## src/rtl/uart_rx_fifo_if.sv

```systemverilog
// uart_rx_fifo_if: show-ahead read port between the receive FIFO and the core
interface uart_rx_fifo_if;
    logic       uart_rdreq;
    logic       uart_empty;
    logic       uart_full;
    logic [7:0] uart_in;
    modport master (output uart_rdreq, input uart_empty, input uart_full, input uart_in);
    modport slave  (input uart_rdreq, output uart_empty, output uart_full, output uart_in);
endinterface

```

## src/rtl/uart_rx_fifo.sv

```systemverilog
// uart_rx_fifo: 8N1 UART receiver feeding a show-ahead byte FIFO with overrun/framing pulses
module uart_rx_fifo #(
    parameter int CLKS_PER_BIT = 434,
    parameter int DEPTH_LOG2   = 4
) (
    input  logic           clk,
    input  logic           rst_n,
    input  logic           rxd_i,
    uart_rx_fifo_if.slave  rd,
    output logic           frame_err_o,
    output logic           overrun_o
);
    typedef enum logic [1:0] {IDLE, START, DATA, STOP} state_t;
    localparam int CW    = $clog2(CLKS_PER_BIT);
    localparam int DEPTH = 1 << DEPTH_LOG2;
    logic                rxd_m_q, rxd_s_q, rxd_p_q;
    state_t              state_q, state_d;
    logic [CW-1:0]       cnt_q, cnt_d;
    logic [2:0]          bi_q, bi_d;
    logic [7:0]          sh_q, sh_d;
    logic                push, ferr;
    logic [7:0]          mem_q [DEPTH];
    logic [DEPTH_LOG2:0] wr_q, rd_q;
    logic                empty, full, pop, wr_en;
    logic                frame_err_q, overrun_q;
    // rxd_p_q holds the previous synchronised level so IDLE only starts on a real 1->0 edge
    always_ff @(posedge clk or negedge rst_n) begin
        if (!rst_n) begin
            rxd_m_q <= 1'b1;
            rxd_s_q <= 1'b1;
            rxd_p_q <= 1'b1;
        end else begin
            rxd_m_q <= rxd_i;
            rxd_s_q <= rxd_m_q;
            rxd_p_q <= rxd_s_q;
        end
    end
    always_ff @(posedge clk or negedge rst_n) begin
        if (!rst_n) begin
            state_q <= IDLE;
            cnt_q   <= '0;
            bi_q    <= '0;
            sh_q    <= '0;
        end else begin
            state_q <= state_d;
            cnt_q   <= cnt_d;
            bi_q    <= bi_d;
            sh_q    <= sh_d;
        end
    end
    always_comb begin
        state_d = state_q;
        cnt_d   = cnt_q + 1'b1;
        bi_d    = bi_q;
        sh_d    = sh_q;
        push    = 1'b0;
        ferr    = 1'b0;
        case (state_q)
            IDLE: begin
                cnt_d = '0;
                if (!rxd_s_q && rxd_p_q) state_d = START;
            end
            START: if (cnt_q == CW'(CLKS_PER_BIT / 2 - 1)) begin
                cnt_d   = '0;
                bi_d    = '0;
                state_d = rxd_s_q ? IDLE : DATA;
            end
            DATA: if (cnt_q == CW'(CLKS_PER_BIT - 1)) begin
                cnt_d       = '0;
                sh_d[bi_q]  = rxd_s_q;
                bi_d        = bi_q + 3'd1;
                state_d     = (bi_q == 3'd7) ? STOP : DATA;
            end
            STOP: if (cnt_q == CW'(CLKS_PER_BIT - 1)) begin
                cnt_d   = '0;
                state_d = IDLE;
                push    = rxd_s_q;
                ferr    = !rxd_s_q;
            end
            default: state_d = IDLE;
        endcase
    end
    assign empty = wr_q == rd_q;
    assign full  = (wr_q[DEPTH_LOG2] != rd_q[DEPTH_LOG2]) &&
                   (wr_q[DEPTH_LOG2-1:0] == rd_q[DEPTH_LOG2-1:0]);
    assign pop   = rd.uart_rdreq && !empty;
    // a pop in the same edge frees the slot, so a full FIFO still accepts the byte
    assign wr_en = push && (!full || pop);
    always_ff @(posedge clk or negedge rst_n) begin
        if (!rst_n) begin
            for (int i = 0; i < DEPTH; i++) mem_q[i] <= '0;
            wr_q        <= '0;
            rd_q        <= '0;
            frame_err_q <= 1'b0;
            overrun_q   <= 1'b0;
        end else begin
            if (wr_en) mem_q[wr_q[DEPTH_LOG2-1:0]] <= sh_q;
            wr_q        <= wr_en ? wr_q + 1'b1 : wr_q;
            rd_q        <= pop ? rd_q + 1'b1 : rd_q;
            frame_err_q <= ferr;
            overrun_q   <= push && full && !pop;
        end
    end
    assign rd.uart_empty = empty;
    assign rd.uart_full  = full;
    assign rd.uart_in    = mem_q[rd_q[DEPTH_LOG2-1:0]];
    assign frame_err_o   = frame_err_q;
    assign overrun_o     = overrun_q;
endmodule

```

## src/flat_wrapper.sv

```systemverilog
// flat-port wrapper written by rule: the top's interface ports become plain ports
module uart_rx_fifo_flat 
#(
    parameter int CLKS_PER_BIT = 434,
    parameter int DEPTH_LOG2   = 4
)
  (clk, rst_n, rxd_i, frame_err_o, overrun_o, rd_uart_rdreq, rd_uart_empty, rd_uart_full, rd_uart_in);
  uart_rx_fifo_if rd_i ();
  input  logic clk;
  input  logic rst_n;
  input  logic rxd_i;
  output logic frame_err_o;
  output logic overrun_o;
  input wire logic [$bits(rd_i.uart_rdreq)-1:0] rd_uart_rdreq;
  output wire logic [$bits(rd_i.uart_empty)-1:0] rd_uart_empty;
  output wire logic [$bits(rd_i.uart_full)-1:0] rd_uart_full;
  output wire logic [$bits(rd_i.uart_in)-1:0] rd_uart_in;
  assign rd_i.uart_rdreq = rd_uart_rdreq;
  assign rd_uart_empty = rd_i.uart_empty;
  assign rd_uart_full = rd_i.uart_full;
  assign rd_uart_in = rd_i.uart_in;
  uart_rx_fifo #(.CLKS_PER_BIT(CLKS_PER_BIT), .DEPTH_LOG2(DEPTH_LOG2)) u_core (.clk(clk), .rst_n(rst_n), .rxd_i(rxd_i), .rd(rd_i), .frame_err_o(frame_err_o), .overrun_o(overrun_o));
endmodule
```

## config.mk

```make
export PLATFORM = asap7
export DESIGN_NAME = uart_rx_fifo_flat
export DESIGN_NICKNAME = d
export VERILOG_FILES = /design/src/rtl/uart_rx_fifo_if.sv /design/src/rtl/uart_rx_fifo.sv /design/src/flat_wrapper.sv
export SDC_FILE = /design/constraint.sdc
export NUM_CORES = 1
export LEC_CHECK = 0
export BUFFER_PORTS_ARGS = -buffer_cell BUFx2_ASAP7_75t_R
export CORE_ASPECT_RATIO = 1.5
export CORE_UTILIZATION = 55
export CORNER = BC
export DETAILED_ROUTE_END_ITERATION = 16
export PLACE_DENSITY = 0.78
export REMOVE_ABC_BUFFERS = 1
export SLEW_MARGIN = 20
export SYNTH_ARGS = -nofsm -noshare
export SYNTH_HDL_FRONTEND = slang
export SYNTH_SLANG_ARGS = --single-unit
```

## constraint.sdc

```tcl
# times in ps, capacitances in fF
create_clock -name clk -period 280 [get_ports clk]
set_clock_uncertainty 20 [all_clocks]
set_input_delay 28 -clock clk [delete_from_list [all_inputs] [get_ports clk]]
set_output_delay 28 -clock clk [all_outputs]
set_load 1 [all_outputs]
```

Word level (Yosys, flattened, before mapping)

Index checks and enable logic that the tools add are counted.
Widths: inputs -> output; s select.

Word-level logic and storage cells: 96
Bits in registers: 165
Input bits: 4
Output and inout bits: 12

Reduce and logical (&&, ||, !) cells: 19
Magnitude comparators: 5
Equal/unequal tests: 13
Multiplexer cells: 26
Bitwise operators: 2
Add/subtract/negate cells: 4

Operator list:

| operator            | number |
|---|---|
| $bwmux 128          | 1 |
| $bmux 8 s4          | 1 |
| $demux 8 s4         | 1 |
| $pmux 9 s3          | 1 |
| $mux 8              | 3 |
| $mux 9              | 2 |
| $add 5x1->5 const B | 2 |
| $ge 5x5->1 const B  | 2 |
| $mux 2              | 5 |
| $not 4->5           | 2 |
| $add 9x1->9 const B | 1 |
| $eq 9x8->1 const B  | 1 |
| $eq 9x9->1 const B  | 1 |
| $bwmux 8            | 1 |
| $logic_and 1x1->1   | 8 |
| $ne 2x1->1 const B  | 4 |
| $pmux 2 s4          | 1 |
| $mux 1              | 6 |
| $mux 3              | 2 |
| $pmux 3 s2          | 1 |
| $eq 5x5->1          | 1 |
| $lt 5x1->1 const B  | 1 |
| $eq 2x2->1 const B  | 2 |
| $eq 4x4->1          | 1 |
| 15 further kinds    | 18 |

Longest topological paths before layout

Gate-level depths: netlist of run 1.

Word-level depth: 6
Mapped depth: 8
Gate-level depth less buffers: 5

Worst setup path after synthesis of run 1

OpenSTA, ideal clock, no wires.

Kind: register to register
Start: register u_core.cnt_q[0]
End: register u_core.mem_q[120] (netlist name)
Path slack: 40.2 ps
Cell stages (with the launch flop): 8
Required time: 245.3 ps
Buffers on the path: 2
Clock period less this slack: 239.8 ps
Setup time: 14.7 ps
Arrival time: 205.1 ps
Cell sequence: DFFASRHQNx1 > INVx1 > AND3x1 > AND4x1 > BUFx3 > BUFx4f > AND5x2 > OA21x2

Longest elaborated chain between the ends: 4

RTL lines:

| element                        | RTL line           | source |
|---|---|---|
| start: declaration             | uart_rx_fifo.sv:18 | `logic [CW-1:0] cnt_q, cnt_d;` |
| start signal: assignment       | uart_rx_fifo.sv:46 | `cnt_q <= cnt_d;` |
| $eq 9x9->1                     | uart_rx_fifo.sv:74 | `STOP: if (cnt_q == CW'(CLKS_PER_BIT - 1)) begin` |
| $mux 1                         | uart_rx_fifo.sv:74 |  |
| $mux 1                         | uart_rx_fifo.sv:58 | `case (state_q)` |
| $logic_and 1x1->1              | uart_rx_fifo.sv:88 | `assign wr_en = push && (!full \|\| pop);` |
| end signal: indexed assignment | uart_rx_fifo.sv:97 | `if (wr_en) mem_q[wr_q[DEPTH_LOG2-1:0]] <= sh_q;` |
| end: declaration               | uart_rx_fifo.sv:22 | `logic [7:0] mem_q [DEPTH];` |

No other way between the ends.
A chain may end at the register's enable or synchronous reset.

Worst setup path after layout of run 1

Start: register u_core.rd_q[1]
End: output port rd_uart_in[3]

Longest elaborated chain between the ends: 4

RTL lines:

| element                                   | RTL line            | source |
|---|---|---|
| start: declaration                        | uart_rx_fifo.sv:23  | `logic [DEPTH_LOG2:0] wr_q, rd_q;` |
| start signal: assignment                  | uart_rx_fifo.sv:99  | `rd_q <= pop ? rd_q + 1'b1 : rd_q;` |
| $not 4->5 (implied by the code)           | uart_rx_fifo.sv:106 | `assign rd.uart_in = mem_q[rd_q[DEPTH_LOG2-1:0]];` |
| $bmux 8 s4                                | uart_rx_fifo.sv:106 |  |
| $mux 8 (implied by the code) (2 in a row) | uart_rx_fifo.sv:106 |  |
| end: declaration                          | flat_wrapper.sv:17  | `output wire logic [$bits(rd_i.uart_in)-1:0] rd_uart_in;` |

No other way between the ends. The select of a mux whose other input is x is not followed.

==> results of run 1 <==
[cell type report]
cell class,instances,share of cell area
clock buffer,17,0.0212
clock inverter,15,0.0131
inverter,119,0.0334
multi-input combinational,613,0.406
sequential,165,0.394
tap,142,0.0261
tie,165,0.0455
timing repair buffer,94,0.0609
[stage by stage]
| step | util | setup TNS [ps] | instances | worst slack, ps | cell area [sq um] |
|---|---|---|---|---|---|
| after floorplan | - | -25506 | 1062 | -202 | 139 |
| after global placement | 0.600 | 0 | 1268 | 21.9 | 149 |
| after detailed placement | 0.600 | 0 | 1268 | 19.8 | 149 |
| after CTS | 0.636 | -236 | 1327 | -31.5 | 158 |
| after global routing | 0.639 | -310 | 1330 | -41.6 | 159 |
| final | 0.639 | -256 | 1330 | -33.9 | 159 |
[power by group through the flow]
stage | combinational, mW | sequential, mW | clock [mW]
floorplan | 0.689 | 0.774 | 0
global placement | 0.981 | 0.639 | 0
detailed placement | 0.986 | 0.640 | 0
CTS | 1.13 | 0.623 | 0.771
global route | 1.20 | 0.624 | 0.799
finish | 1.17 | 0.624 | 0.771
[cell families after synthesis]
family	share of synthesized area
xor+xnor	0.0197
buf+inv	0.0892
compound gates	0.222
other cells	0.000314
simple gates	0.219
flops	0.449
[critical path, stage by stage, from the launching register on]
cell         delay, ps
DFFASRHQNx1         54
BUFx3               21
INVx5                9
OA211x2             29
OR3x1               26
OA211x2             30
AO21x1              16
BUFx3               13
[per-layer routing]
layer	vias to the layer above	wire, microns	GRT usage	share of wire
M2	5796	965	0.259	0.29
M3	864	1820	0.278	0.55
M6	0	0	0	0
M7	-	0	0	0
M1	3648	-	-	-
M4	76	395	0.0310	0.12
M5	0	114	0.0392	0.035
[what timing repair did]
action,CTS,global route
hold buffers,13,0
pin swaps,7,11
cloned,2,2
endpoints found under the setup margin,8,9
resized for setup,28,15
setup buffers,12,2
hold endpoints to repair,150,0
[registers in the layout (all words and copies together) (netlist names)]
register            cells
u_core.rxd_s_q          1
u_core.rxd_p_q          1
u_core.rxd_m_q          1
u_core.frame_err_o      1
u_core.mem_q          128
u_core.overrun_o        1
u_core.cnt_q            9
u_core.bi_q             3
u_core.wr_q             5
u_core.sh_q             8
u_core.state_q          2
u_core.rd_q             5
[worst max-delay path by stage]
stage | start | to | cells past startpoint
after CTS | u_core.rd_q[0] | rd_uart_in[5] | 8
after floorplan | u_core.rd_q[0] | u_core.wr_q[4] | 5
after detailed placement | u_core.rd_q[0] | rd_uart_in[7] | 8
after global routing | u_core.rd_q[1] | rd_uart_in[0] | 8
after global placement | u_core.rd_q[0] | rd_uart_in[7] | 8
final | u_core.rd_q[1] | rd_uart_in[3] | 7
[cells in the final DEF (no fill, tap or decap), types with 12 or more instances in the layout]
cell	n
OR4x1	72
BUFx3	48
OA21x2	143
TIEHIx1	165
BUFx2	21
DFFASRHQNx1	165
BUFx6f	20
NOR2x1	22
BUFx10	16
AND3x1	20
XNOR2x2	13
OA211x2	57
OR3x1	64
NAND2x1	64
AND4x1	12
AO21x1	36
AOI21x1	51
INVx1	115
==> flow_summary.json, run 1 <==
{
  "status": "finished, violations left",
  "violations": "negative setup slack",
  "pin_count": 16,
  "swShare": 0.377,
  "critPathArrivalTime_ps": 266,
  "maxCapViolations": 0,
  "yosysMostFrequentCell": "DFFASRHQNx1",
  "cts_root_buf": "BUFx4",
  "postRouteAntennaNets": 0,
  "wl_per_cell_microns": 2.48,
  "cts_tree": "built",
  "drtIter0Drc": 245,
  "whs_ps": 1.31,
  "setup_viol": 8,
  "drive_above_1_share": 0.326,
  "synthTopCellsByCount": "DFFASRHQNx1, OA21x2, INVx1",
  "async_flop_share": 1.00,
  "powerDensity_nw_per_um2": 16200,
  "first_pass_iters": 4,
  "grt_remaining_overflow": 0,
  "portBuffers": 15,
  "rrSetupSlack_ps": 6,
  "area_growth_pct": 14.0,
  "die_height_microns": 21.5,
  "start_kind": "register",
  "multi_input_area_sq_um": 64.4,
  "synthTopCellsByArea": "DFFASRHQNx1, OA21x2, OR4x1",
  "p_seq_frac": 0.243,
  "start_util": 0.560,
  "grt_usage": 0.125,
  "max_clock_freq_mhz": 3190,
  "cts-buffers-inserted": 17,
  "cts_max_level": 4,
  "insertedDiodeCount": 0,
  "combPwrFrac": 0.457,
  "vias": 10400,
  "reg2reg_to": "u_core.mem_q[32]",
  "period_needed_ps": 314,
  "fillerInstances": 1274,
  "synth_cell_types": 37,
  "reg2regPathDepth": 8,
  "wl_microns": 3290,
  "yosysWarnings": 1,
  "ys_seq_area_frac": 0.449,
  "worstPathMaxFanout": 13,
  "p_leak_nw": 90.3,
  "synthesis.area_sq_um": 139,
  "clkPwrFrac": 0.300,
  "synth_top_area_share": 0.449,
  "finalCritPeriodShare": 1.12,
  "irDropWorstVdd_v": 0.00536,
  "ys_seq_elements": 165,
  "drc": 0,
  "hp-class": "input pin to asynchronous set/reset pin",
  "setup_ws_ps": -33.9,
  "finalNetCount": 1179,
  "syn_avg_cell_area_sq_um": 0.141,
  "synth_cells": 985,
  "worstSkewPairLatency_ps": 65,
  "dpl.hpwl_microns": 2240,
  "finalHoldViolCount": 0,
  "rr_startpoint": "u_core.rd_q[0]",
  "final-seq-area_sq_um": 62.5,
  "slew_viol_final": 0,
  "crit_type": "register to output pin",
  "die_w_microns": 15.0,
  "grt_max_degree": 58,
  "power_mw": 2.57,
  "num_rows": 71,
  "place_congestion": 0.580,
  "crit_path_end_kind": "output pin",
  "die_area_sq_um": 322,
  "rsz0062_at_grt": "true",
  "cts_sinks": 165,
  "relSlewSlack": 0.543,
  "yosys_most_used_dff": "DFFASRHQNx1",
  "path_clk_slew_ps": 14,
  "yosysTopAreaCell": "DFFASRHQNx1",
  "via_per_inst": 7.81,
  "worstMarginPinSlew_ps": 146,
  "grt_pass1_vias": 9188,
  "p_sw_uw": 969,
  "coreArea_sq_um": 248,
  "required_ps": 232,
  "clk_path_buf_depth": 2,
  "p_int_mw": 1.60,
  "grt_pass1_wl_microns": 4990
}
Power figures use the tool's default switching activity.
==> run 2, diff against run 1 <==
HOLD_SLACK_MARGIN = 15.0   (was unset)
TNS_END_PERCENT = 20   (was unset)
==> run 2 against run 1 <==
The flow still finishes with violations (negative setup slack). Combinational power down 5%. Largest power group unchanged. Largest cell class unchanged. Sequential power about the same. Die area unchanged. Via count down 1.1%.
==> flow_summary.json, run 2 (synthesis results as in run 1) <==
{
  "status": "finished, violations left",
  "violations": "negative setup slack",
  "insertedDiodeCount": 0,
  "grt_remaining_overflow": 0,
  "drive_above_1_share": 0.323,
  "reg2reg_to": "u_core.mem_q[101]",
  "mostFrequentLayoutCells": "DFFASRHQNx1, TIEHIx1, OA21x2",
  "hp-class": "input pin to register",
  "finalCritPeriodShare": 1.13,
  "p_leak_nw": 89.4,
  "start_util": 0.560,
  "dr_wl_m4_microns": 362,
  "finalHoldViolCount": 0,
  "via_per_inst": 7.72,
  "cts_root_buf": "BUFx4",
  "wl_m3_microns": 1810,
  "clk_path_buf_depth": 2,
  "fillerInstances": 1298,
  "maxCapViolations": 0,
  "slew_viol_final": 0,
  "finalNetCount": 1178,
  "largest_register_ffs": 128,
  "vias": 10300,
  "coreArea_sq_um": 248,
  "grt_pass1_vias": 9227,
  "reg_top3": "u_core.mem_q: 128 flops, u_core.cnt_q: 9 flops, u_core.sh_q: 8 flops",
  "worstPathMaxFanout": 19,
  "first_pass_iters": 4,
  "postRouteAntennaNets": 0,
  "cts_max_level": 4,
  "path_clk_slew_ps": 14,
  "rrSetupSlack_ps": 3,
  "required_ps": 232,
  "path_common_cell": "OA211x2",
  "whs_ps": 17.6,
  "rsz0062_at_grt": "true",
  "grt_pass1_wl_microns": 4970,
  "wl_per_cell_microns": 2.45,
  "irDropWorstVdd_v": 0.00524,
  "portBuffers": 15,
  "worst-path-stages": 6,
  "wl_microns": 3260,
  "crit_buf_inv": 2,
  "grt_usage": 0.124,
  "drtIter0Drc": 272,
  "cts-buffers-inserted": 17,
  "cts_tree": "built",
  "hold_depth": 7,
  "period_needed_ps": 316,
  "cts_sinks": 165,
  "cpPeakStageDelay_ps": 55,
  "powerDensity_nw_per_um2": 15900,
  "dpl.hpwl_microns": 2240,
  "drt-m2-wl_microns": 971,
  "place_congestion": 0.580,
  "reg2regPathDepth": 8,
  "power_mw": 2.51,
  "relSlewSlack": 0.548,
  "crit_type": "register to output pin",
  "min-delay-start": "rd_uart_rdreq",
  "drc": 0,
  "pin_count": 16,
  "num_rows": 71,
  "top_register": "u_core.mem_q",
  "die_area_sq_um": 322,
  "area_growth_pct": 13.4,
  "critPathArrivalTime_ps": 268,
  "die_w_microns": 15.0,
  "setup_ws_ps": -36.3,
  "worstSkewPairLatency_ps": 66,
  "path_cells": "BUFx6f -> OA211x2 -> OR3x1 -> OA211x2 -> AO21x1 -> BUFx2",
  "setup_viol": 9,
  "worst_path_max_delay_cell": "DFFASRHQNx1",
  "crit_path_end_kind": "output pin",
  "worstHoldEndpoint": "u_core.rd_q[2]",
  "grt_max_degree": 58,
  "cp_top_family": "compound AO/OA/AOI/OAI gates",
  "max_clock_freq_mhz": 3160,
  "start_kind": "register",
  "worstMarginPinSlew_ps": 145,
  "die_height_microns": 21.5,
  "rr_startpoint": "u_core.rd_q[1]"
}
run 2: cell count changes in the layout (fill, tap and decap cells not counted):
cell | before | now
BUFx2 | 21 | 33
BUFx3 | 48 | 41
BUFx6f | 20 | 13
NAND2x1 | 64 | 66
NAND2x2 | 3 | 1
AND4x1 | 12 | 13
AND4x2 | 4 | 3
BUFx4f | 2 | 3
run 2: tightest hold or removal path, delay by kind of cell:
family / cells / cell delay [ps]
AOI/OAI and AO/OA: 1 / 8
buffers and inverters: 4 / 42
and+or+nand+nor: 2 / 35
run 2: cell type report:
class | count | area (sq um) | area share
clock buffers | 17 | 3.37 | 0.0213
well taps | 142 | 4.14 | 0.0262
flip-flops and latches | 165 | 62.5 | 0.396
multi-input cells | 613 | 64.2 | 0.407
tie cells | 165 | 7.22 | 0.0457
inverters | 119 | 5.31 | 0.0336
repair buffers | 93 | 9.03 | 0.0572
clock inverters | 15 | 2.08 | 0.0132
run 2: how the worst max path moves through the flow:
stage,from,end,slack (ps)
floorplan,u_core.rd_q[0],u_core.wr_q[4],-202
global placement,u_core.rd_q[0],rd_uart_in[7],22
detailed placement,u_core.rd_q[0],rd_uart_in[7],20
CTS,u_core.rd_q[0],rd_uart_in[5],-32
global route,u_core.rd_q[1],rd_uart_in[0],-41
finish,u_core.rd_q[1],rd_uart_in[3],-36
run 2: power by group:
| group | internal (mW) | leakage [nW] | switching (mW) |
|---|---|---|---|
| Clock | 0.377 | 4.34 | 0.395 |
| Combinational | 0.567 | 66.9 | 0.542 |
| Sequential | 0.605 | 18.1 | 0.0183 |
| Total | 1.55 | 89.4 | 0.955 |
run 2: per-layer routing:
layer / part of all wire / GRT usage
M7: 0 / 0
M6: 0 / 0
M5: 0.036 / 0.0385
M4: 0.11 / 0.0313
M3: 0.55 / 0.278
M2: 0.30 / 0.256
run 2: repair_timing:
item	CTS	global route
setup buffers	5	1
resized for setup	27	2
setup endpoints to repair	8	9
hold buffers	20	0
cloned	2	1
pin swaps	4	2
endpoints found under the hold margin	172	0
run 2: per-stage QoR:
| stage | util | cells | setup TNS (ps) | area (sq um) | setup WS [ps] |
|---|---|---|---|---|---|
| after floorplan | - | 1062 | -25506 | 139 | -202 |
| after global placement | 0.600 | 1268 | 0 | 149 | 21.9 |
| after detailed placement | 0.600 | 1268 | 0 | 149 | 19.8 |
| after CTS | 0.635 | 1327 | -218 | 158 | -32.1 |
| after global routing | 0.636 | 1329 | -301 | 158 | -41.2 |
| final | 0.636 | 1329 | -244 | 158 | -36.3 |
==> run 3, diff against run 2 <==
SKIP_CTS_REPAIR_TIMING = 1   (was unset)
==> run 3 against run 2 <==
The run still ends with negative setup slack unresolved. Sequential power barely moved. Register-to-register slack improved by 4 ps. Die area did not move. Power rose by 0.47%. Clock power barely moved. Wire length rose by 0.43%. Global-route usage fell by 0.27 points.
==> flow_summary.json, run 3 (synthesis results as in run 1) <==
{
  "die_area_sq_um": 322,
  "worstPathMaxFanout": 25,
  "grt_pass1_vias": 8999,
  "die_w_microns": 15.0,
  "coreArea_sq_um": 248,
  "die_height_microns": 21.5,
  "hold_depth": 7,
  "hp-class": "input pin to register",
  "worstHoldEndpoint": "u_core.rd_q[2]",
  "cts_max_level": 4,
  "maxCapViolations": 0,
  "crit_path_end_kind": "output pin",
  "vias": 10300,
  "cts_tree": "built",
  "min-delay-start": "rd_uart_rdreq",
  "irDropWorstVdd_v": 0.00542,
  "rr_startpoint": "u_core.rd_q[0]",
  "drtIter0Drc": 264,
  "postRouteAntennaNets": 0,
  "reg2reg_to": "u_core.mem_q[124]",
  "via_per_inst": 7.74,
  "finalCritPeriodShare": 1.15,
  "fillerInstances": 1297,
  "worst_path_max_delay_cell": "DFFASRHQNx1",
  "violations": "negative setup slack",
  "wl_per_cell_microns": 2.45,
  "wl_microns": 3270,
  "crit_type": "register to output pin",
  "cpPeakStageDelay_ps": 47,
  "p_leak_nw": 89.7,
  "mostFrequentLayoutCells": "DFFASRHQNx1, TIEHIx1, OA21x2",
  "period_needed_ps": 323,
  "path_common_cell": "OA211x2",
  "relSlewSlack": 0.553,
  "setup_viol": 8,
  "start_kind": "register",
  "grt_remaining_overflow": 0,
  "place_congestion": 0.580,
  "rrSetupSlack_ps": 8,
  "reg_top3": "u_core.mem_q: 128 flops, u_core.cnt_q: 9 flops, u_core.sh_q: 8 flops",
  "required_ps": 232,
  "max_clock_freq_mhz": 3100,
  "critPathArrivalTime_ps": 275,
  "worstSkewPairLatency_ps": 65,
  "clk_path_buf_depth": 2,
  "worstMarginPinSlew_ps": 143,
  "largest_register_ffs": 128,
  "powerDensity_nw_per_um2": 15900,
  "portBuffers": 15,
  "reg2regPathDepth": 8,
  "path_clk_slew_ps": 14,
  "cts_sinks": 165,
  "dpl.hpwl_microns": 2240,
  "num_rows": 71,
  "rsz0062_at_grt": "true",
  "grt_max_degree": 58,
  "grt_pass1_wl_microns": 4860,
  "path_cells": "BUFx3 -> BUFx12f -> NAND2x1 -> OA211x2 -> OR3x1 -> OA211x2 -> AO21x1 -> BUFx2",
  "area_growth_pct": 13.8,
  "cts_root_buf": "BUFx4",
  "power_mw": 2.52,
  "finalHoldViolCount": 0,
  "pin_count": 16,
  "post-place-ws_ps": 19.8,
  "status": "finished, violations left",
  "grt_usage": 0.122,
  "start_util": 0.560,
  "drive_above_1_share": 0.326,
  "first_pass_iters": 4,
  "cts-buffers-inserted": 17,
  "finalNetCount": 1186,
  "insertedDiodeCount": 0,
  "top_register": "u_core.mem_q",
  "setup_ws_ps": -43.1,
  "drc": 0,
  "slew_viol_final": 0
}
run 3: metrics by stage:
step / TNS [ps] / util / cells / area, sq um / hold slack (ps)
final: -323 / 0.638 / 1337 / 158 / 18.6
after global routing: -374 / 0.638 / 1337 / 158 / 16.0
after CTS: -367 / 0.622 / 1300 / 155 / -60.4
after detailed placement: 0 / 0.600 / 1268 / 149 / 9.20
after global placement: 0 / 0.600 / 1268 / 149 / 9.10
after floorplan: -25506 / - / 1062 / 139 / -17.8
run 3: cell type report:
cell class,instances,area (sq um),share of cell area
multi-input cells,613,64.2,0.405
flip-flops and latches,165,62.5,0.395
well taps,142,4.14,0.0261
clock buffers,17,3.37,0.0213
clock inverters,15,2.08,0.0132
tie cells,165,7.22,0.0456
inverters,119,5.25,0.0331
repair buffers,101,9.56,0.0604
run 3: worst max-delay path, delay by kind of cell, from the launching register on:
kind	cells	cell delay, ps
flip-flops	1	47
AND/OR/NAND/NOR	2	34
buffers and inverters	3	50
AO/OA/AOI/OAI	3	73
run 3: where the power goes:
part	switching (mW)	total (mW)	internal, mW
combinational	0.546	1.12	0.578
sequential	0.0168	0.622	0.605
clock	0.393	0.770	0.377
run 3: metal layers:
| layer | global-route usage | routed length [microns] | up-vias |
|---|---|---|---|
| M7 | 0 | 0 | - |
| M6 | 0 | 0 | 0 |
| M5 | 0.0387 | 119 | 0 |
| M4 | 0.0320 | 383 | 81 |
| M3 | 0.268 | 1800 | 833 |
| M2 | 0.254 | 966 | 5770 |
| M1 | - | - | 3663 |
run 3: worst max path at each step:
stage / cells past startpoint / to / start / slack (ps)
after floorplan: 5 / u_core.wr_q[4] / u_core.rd_q[0] / -202
after global placement: 8 / rd_uart_in[7] / u_core.rd_q[0] / 22
after detailed placement: 8 / rd_uart_in[7] / u_core.rd_q[0] / 20
after CTS: 8 / rd_uart_in[7] / u_core.rd_q[0] / -50
after global routing: 9 / rd_uart_in[5] / u_core.rd_q[0] / -49
final: 8 / rd_uart_in[3] / u_core.rd_q[0] / -43
